$ cat src/rtl/signal_unswitch.sv
// Receiving end of the channel-swap path: delays the swap control to match the
// processing latency, restores a/b from x/y and blanks valid after each swap.
module signal_unswitch #(
    parameter int DATA_WIDTH    = 16,
    parameter int DELAY_WIDTH   = 5,
    parameter int SETTLE_CYCLES = 4
) (
    input  logic                   aclk,
    input  logic                   areset,
    input  logic                   switch,
    input  logic [DELAY_WIDTH-1:0] delay,
    input  logic [DATA_WIDTH-1:0]  x_in,
    input  logic [DATA_WIDTH-1:0]  y_in,
    input  logic                   valid_in,
    output logic [DATA_WIDTH-1:0]  a_out,
    output logic [DATA_WIDTH-1:0]  b_out,
    output logic                   valid_out,
    output logic                   busy,
    output logic [15:0]            swap_count
);

    localparam int DEPTH    = 2 ** DELAY_WIDTH;
    localparam int CNT_W    = (SETTLE_CYCLES > 0) ? $clog2(SETTLE_CYCLES + 1) : 1;
    localparam bit BLANK_EN = (SETTLE_CYCLES > 0);
    localparam logic [CNT_W-1:0] CNT_LOAD =
        (SETTLE_CYCLES > 0) ? CNT_W'(SETTLE_CYCLES - 1) : '0;

    localparam logic [0:0] PASS  = 1'b0;
    localparam logic [0:0] BLANK = 1'b1;

    logic [DEPTH-1:0]      hist_reg;
    logic                  sw_d;
    logic                  sw_q_reg;
    logic                  swap_edge;

    logic [0:0]            state_reg, state_next;
    logic [CNT_W-1:0]      cnt_reg, cnt_next;
    logic                  valid_next;
    logic                  busy_next;

    logic [DATA_WIDTH-1:0] a_next;
    logic [DATA_WIDTH-1:0] b_next;

    // Switch history; tap 0 already carries one cycle of delay.
    always_ff @(posedge aclk or posedge areset) begin
        if (areset) begin
            hist_reg <= '0;
            sw_q_reg <= 1'b0;
        end else begin
            hist_reg <= {hist_reg[DEPTH-2:0], switch};
            sw_q_reg <= sw_d;
        end
    end

    assign sw_d      = hist_reg[delay];
    assign swap_edge = (sw_d != sw_q_reg);

    genvar gi;
    generate
        for (gi = 0; gi < DATA_WIDTH; gi++) begin : g_swap
            assign a_next[gi] = sw_d ? y_in[gi] : x_in[gi];
            assign b_next[gi] = sw_d ? x_in[gi] : y_in[gi];
        end
    endgenerate

    // Any edge inside BLANK restarts the settle window from the top.
    always_comb begin
        state_next = state_reg;
        cnt_next   = cnt_reg;
        valid_next = valid_in;
        busy_next  = 1'b0;
        case (state_reg)
            PASS: begin
                if (swap_edge && BLANK_EN) begin
                    state_next = BLANK;
                    cnt_next   = CNT_LOAD;
                    valid_next = 1'b0;
                    busy_next  = 1'b1;
                end
            end
            BLANK: begin
                if (swap_edge) begin
                    cnt_next   = CNT_LOAD;
                    valid_next = 1'b0;
                    busy_next  = 1'b1;
                end else if (cnt_reg != '0) begin
                    cnt_next   = cnt_reg - 1'b1;
                    valid_next = 1'b0;
                    busy_next  = 1'b1;
                end else begin
                    state_next = PASS;
                end
            end
            default: begin
                state_next = PASS;
                cnt_next   = '0;
            end
        endcase
    end

    always_ff @(posedge aclk or posedge areset) begin
        if (areset) begin
            state_reg  <= PASS;
            cnt_reg    <= '0;
            a_out      <= '0;
            b_out      <= '0;
            valid_out  <= 1'b0;
            busy       <= 1'b0;
            swap_count <= '0;
        end else begin
            state_reg <= state_next;
            cnt_reg   <= cnt_next;
            a_out     <= a_next;
            b_out     <= b_next;
            valid_out <= valid_next;
            busy      <= busy_next;
            if (swap_edge) begin
                swap_count <= swap_count + 16'd1;
            end
        end
    end

endmodule

$ cat config.mk
export PLATFORM = asap7
export DESIGN_NAME = signal_unswitch
export DESIGN_NICKNAME = d
export VERILOG_FILES = /design/src/rtl/signal_unswitch.sv
export SDC_FILE = /design/constraint.sdc
export NUM_CORES = 1
export LEC_CHECK = 0
export BUFFER_PORTS_ARGS = -buffer_cell BUFx2_ASAP7_75t_R
export CAP_MARGIN = 20
export CORE_MARGIN = 2.5
export CORE_UTILIZATION = 58
export CORNER = WC
export DETAILED_ROUTE_END_ITERATION = 12
export GPL_TIMING_DRIVEN = 0
export PLACE_DENSITY = 0.88
export SYNTH_ARGS = -nofsm -noshare
export SYNTH_HDL_FRONTEND = slang
export SYNTH_SLANG_ARGS = --single-unit
$ cat constraint.sdc
# times in ps, capacitances in fF
create_clock -name aclk -period 750 [get_ports aclk]
set_clock_uncertainty 5 [all_clocks]
set_input_delay 75 -clock aclk [delete_from_list [all_inputs] [get_ports aclk]]
set_output_delay 75 -clock aclk [all_outputs]
set_load 1 [all_outputs]
# [After elaboration in Yosys (flattened, before gate mapping)]
# Index checks and enable logic that the tools add are counted.
[totals] mem_bits_ro=0 latch_bits=0 regBits=86 elab_cells=63 output_inout_bits=50 mem_bits_rw=0 inputBits=41 mem_count=0
[classes] multipliers=0 eq_ne=3 shifts=0 n_reduce_logical=2 order_cmp=1 div_mod_pow=0 add_sub_neg=2 n_bitwise=1 mux=46
[ops] operator="two-way mux 1 bit" count=39
[ops] operator="adder 16 x 1 -> 16 bit, second input constant" count=1
[ops] operator="two-way mux 3 bit" count=3
[ops] operator="less-than comparator 5 x 6 -> 1 bit, second input constant" count=1
[ops] operator="one-hot mux 3 bit (2 select lines)" count=1
[ops] operator="binary-select mux 1 bit (select 5 bit)" count=1
[ops] operator="one-hot mux 1 bit (2 select lines)" count=2
[ops] operator="inequality test 3 x 2 -> 1 bit, second input constant" count=1
[ops] operator="nonzero test 3 bit" count=1
[ops] operator="subtractor 3 x 1 -> 3 bit, second input constant" count=1
[ops] operator="inequality test 2 bit, second input constant" count=1
[ops] operator="AND reduction 2 bit" count=1
[ops] operator="inequality test 1 bit" count=1
[ops] operator="NOT 1 bit" count=1

# [Longest topological paths before layout]
[depth] word_depth=5 ltp_mapped=9 ltp_nobuf=7

# [Worst setup path before layout]
# No wires, ideal clock.
[synth_path] path_kind="reg2reg" startpoint="reg swap_count[0]" endpoint="reg swap_count[14]" path_buffers=0 t_arrival_ps=480.5 setup_slack_ps=225.4 setup_time_ps=39.1 synth_period_minus_slack_ps=524.6 stages_incl_launch_ff=8 required_time_ps=705.9 cell_sequence="DFFASRHQNx1 > OR3x1 > OR3x1 > OR3x1 > OR3x1 > AOI211x1 > OA211x2 > XNOR2x1"
[synth_via] elab_chain_len=1
[synth_lines] element="start, declared" line_no="19" source="output logic [15:0] swap_count"
[synth_lines] element="start signal, assigned" line_no="118" source="swap_count <= swap_count + 16'd1;"
[synth_lines] element="adder 16 x 1 -> 16 bit" line_no="118"
# No other way between the ends.
# A chain may end at the register's enable or synchronous reset.

# [Worst setup path after layout]
# Same ends and word-level chain as after synthesis.

==> flow_summary.toml <==
[status]
outcome = "complete, no violations"

[layout]
final_nets = 646
area_growth_pct = 30.34
largest_reg_flops = 32
fin_area_um2 = 74.15
diodes = 0
drive_above_1_share_pct = 32.84

[drt]
post-route-drc-count = 0
first_pass_iters = 4
wl_mm = 1.307
ant_nets = 0
drt_iter0_drc = 123
route.m3.wl_um = 654
wl_per_cell_um = 1.925
vias = 4240
viasPerCell = 6.244
dr_wl_m4_um = 207
m2_length_um = 396

[synthesis]
syn_inst = 381
synthArstFlopShare_pct = 100.0
synth_top_area_share_pct = 57.30
synth_area_per_cell_um2 = 0.1493
synth_cell_type_count = 25
syn-cell-area_um2 = 56.89
ys_ff_latch = 86
yosysTopAreaCell = "DFFASRHQNx1"
yosysMostFrequentCell = "INVx1"
synth_flop_cell = "DFFASRHQNx1"
synth_area_leaders = "DFFASRHQNx1 (57%), AO21x1 (8.0%), INVx1 (6.8%)"
synth_commonest_cells = "INVx1 (89), DFFASRHQNx1 (86), AO21x1 (52)"
ys_seq_area_share_pct = 57.30
yosys_warnings = 1

[clocking]
h-tree-depth = 3
cts_tree = "built"
clk_pin_slew_ps = 65
cts_buffers = 9
clockBufferDepth = 2
worstSkewPairLatency_ps = 102
cts_sinks = 86
cts.root.buffer_cell = "BUFx2"

[placed_design]
hpwl_um = 971.4
gp_congestion = 0.5800
placed_area_um2 = 69.75
port_buffers = 88

[critical_path]
cp-start-kind = "register"
worstSetupPathType = "reg -> reg"
reg2regPathDepth = 7
cp-startpoint = "swap_count[0]"
crit_fanout = 7
end_kind = "register"
worstPathRequired_ps = 811
worstPathArrival_ps = 635
r2r_end = "swap_count[14]"
reg2reg_from = "swap_count[0]"
ff2ff_setup_slack_ps = 177
crit_end = "swap_count[14]"

[sta]
finalMaxSlewViolations = 0
finalSetupTns_ps = 0
period_share_pct = 76.43
timing.fmax_mhz = 1745
worstMarginPinSlew_ps = 126.8
setup_viol = 0
max-slew-margin-rel_pct = 60.38
period_minus_slack_ps = 573.2
finalHoldViolCount = 0
rsz0062_at_grt = "false"

[floorplan]
dieArea_um2 = 222.1
chipWidth_um = 14.90
core_um2 = 92.87
die_y_um = 14.90
ioPinCount = 91
start_util_pct = 61.26
rows = 35

[power_and_ir_drop]
ir_drop_mv = 1.748
p_per_area_mw_per_mm2 = 3801
power.leakage_nw = 648.7

[grt]
grt-ovfl-total = 0
grt_pass1_vias = 4083
grt_usage_pct = 7.084
grt_pass1_wl_mm = 2.042
grt_max_degree = 39

[run]
maxCapViolations = 0

[hold_path]
hp-class = "in -> reg"
==> layout by cell type, fill, tap and decap left out <==
| master | n |
|---|---|
| AOI211x1 | 3 |
| OR5x1 | 1 |
| OR2x2 | 2 |
| NOR2x1 | 16 |
| INVx4 | 2 |
| OR3x1 | 8 |
| OAI21x1 | 1 |
| INVx1 | 88 |
| NAND2x1 | 15 |
| XNOR2x1 | 2 |
| DFFASRHQNx1 | 86 |
| OR4x1 | 4 |
| XNOR2x2 | 12 |
| AO33x2 | 2 |
| BUFx3 | 1 |
| BUFx2 | 148 |
| AOI21x1 | 9 |
| BUFx16f | 2 |
| AND2x2 | 7 |
| AO21x1 | 52 |
| OA21x2 | 4 |
| BUFx10 | 4 |
| OA211x2 | 11 |
| AND3x1 | 38 |
| TIEHIx1 | 86 |
| BUFx12f | 1 |
| BUFx6f | 2 |
| OA33x2 | 2 |
==> routing by layer <==
| metal | vias to the layer above | GRT usage (%) | part of all wire (%) |
|---|---|---|---|
| M7 | - | 0 | 0 |
| M6 | 0 | 0 | 0 |
| M5 | 0 | 2.313 | 3.7 |
| M4 | 58 | 4.651 | 16 |
| M3 | 357 | 14.84 | 50 |
| M2 | 2259 | 12.80 | 30 |
| M1 | 1566 | - | - |
==> cells by family after synthesis <==
| logic type | share of synthesized area, % |
|---|---|
| and+or+nand+nor | 14.15 |
| DFF | 57.30 |
| other | 0.07688 |
| buffers and inverters | 9.508 |
| xor gates and xnor gates | 3.998 |
| AOI/OAI and AO/OA | 14.97 |
==> critical path: stages, from the launching register on <==
cell and delay (ps):
DFFASRHQNx1 120, OR3x1 61, OR3x1 64, OR3x1 62, OR3x1 53, AOI211x1 65, OA211x2 73, XNOR2x1 34
==> through the flow <==
stage	std cells	total power [mW]	worst slack, ps	util, %	hold WS [ps]
after floorplan	466	0.1892	225.4	-	51.14
after global placement	624	0.2153	155.4	74.36	66.11
final	679	0.2819	176.8	79.84	14.78
after CTS	678	0.2814	178.1	79.76	5.411
after global routing	679	0.2915	156.7	79.84	5.647
after detailed placement	626	0.2188	171.7	75.10	66.44
==> repair_timing <==
item,4_1_cts,5_1_grt
endpoints found under the hold margin,50,1
gates resized for setup,0,0
setup buffers,0,0
hold buffers,37,1
==> where the power goes <==
group          internal [mW]  switching [mW]  leakage (nW)  total, mW
Combinational         0.0485          0.0453           406     0.0942
Sequential             0.113          0.0116           215      0.125
Clock                 0.0285          0.0341          27.8     0.0627
==> how the worst min path moves through the flow <==
stage | from | end | slack [ps] | cells past startpoint
2_1_floorplan | switch | hist_reg[0] | 51 | 0
3_3_place_gp | hist_reg[29] | hist_reg[30] | 66 | 1
3_5_place_dp | hist_reg[3] | hist_reg[4] | 66 | 1
4_1_cts | valid_in | valid_out | 5 | 3
5_1_grt | x_in[9] | a_out[9] | 6 | 3
6_report | y_in[4] | b_out[4] | 15 | 3
==> cell type report <==
cell class / count / area, µm²
Timing Repair Buffer: 128 / 9.827
Buffer: 16 / 1.516
Inverter: 89 / 3.937
Tap cell: 70 / 2.041
Clock buffer: 14 / 1.545
Tie cell: 86 / 3.762
Multi-Input combinational cell: 189 / 18.84
Fill cell: 410 / 18.72
Sequential cell: 86 / 32.60
Clock inverter: 1 / 0.08748
(Power assumes the default switching activity.)
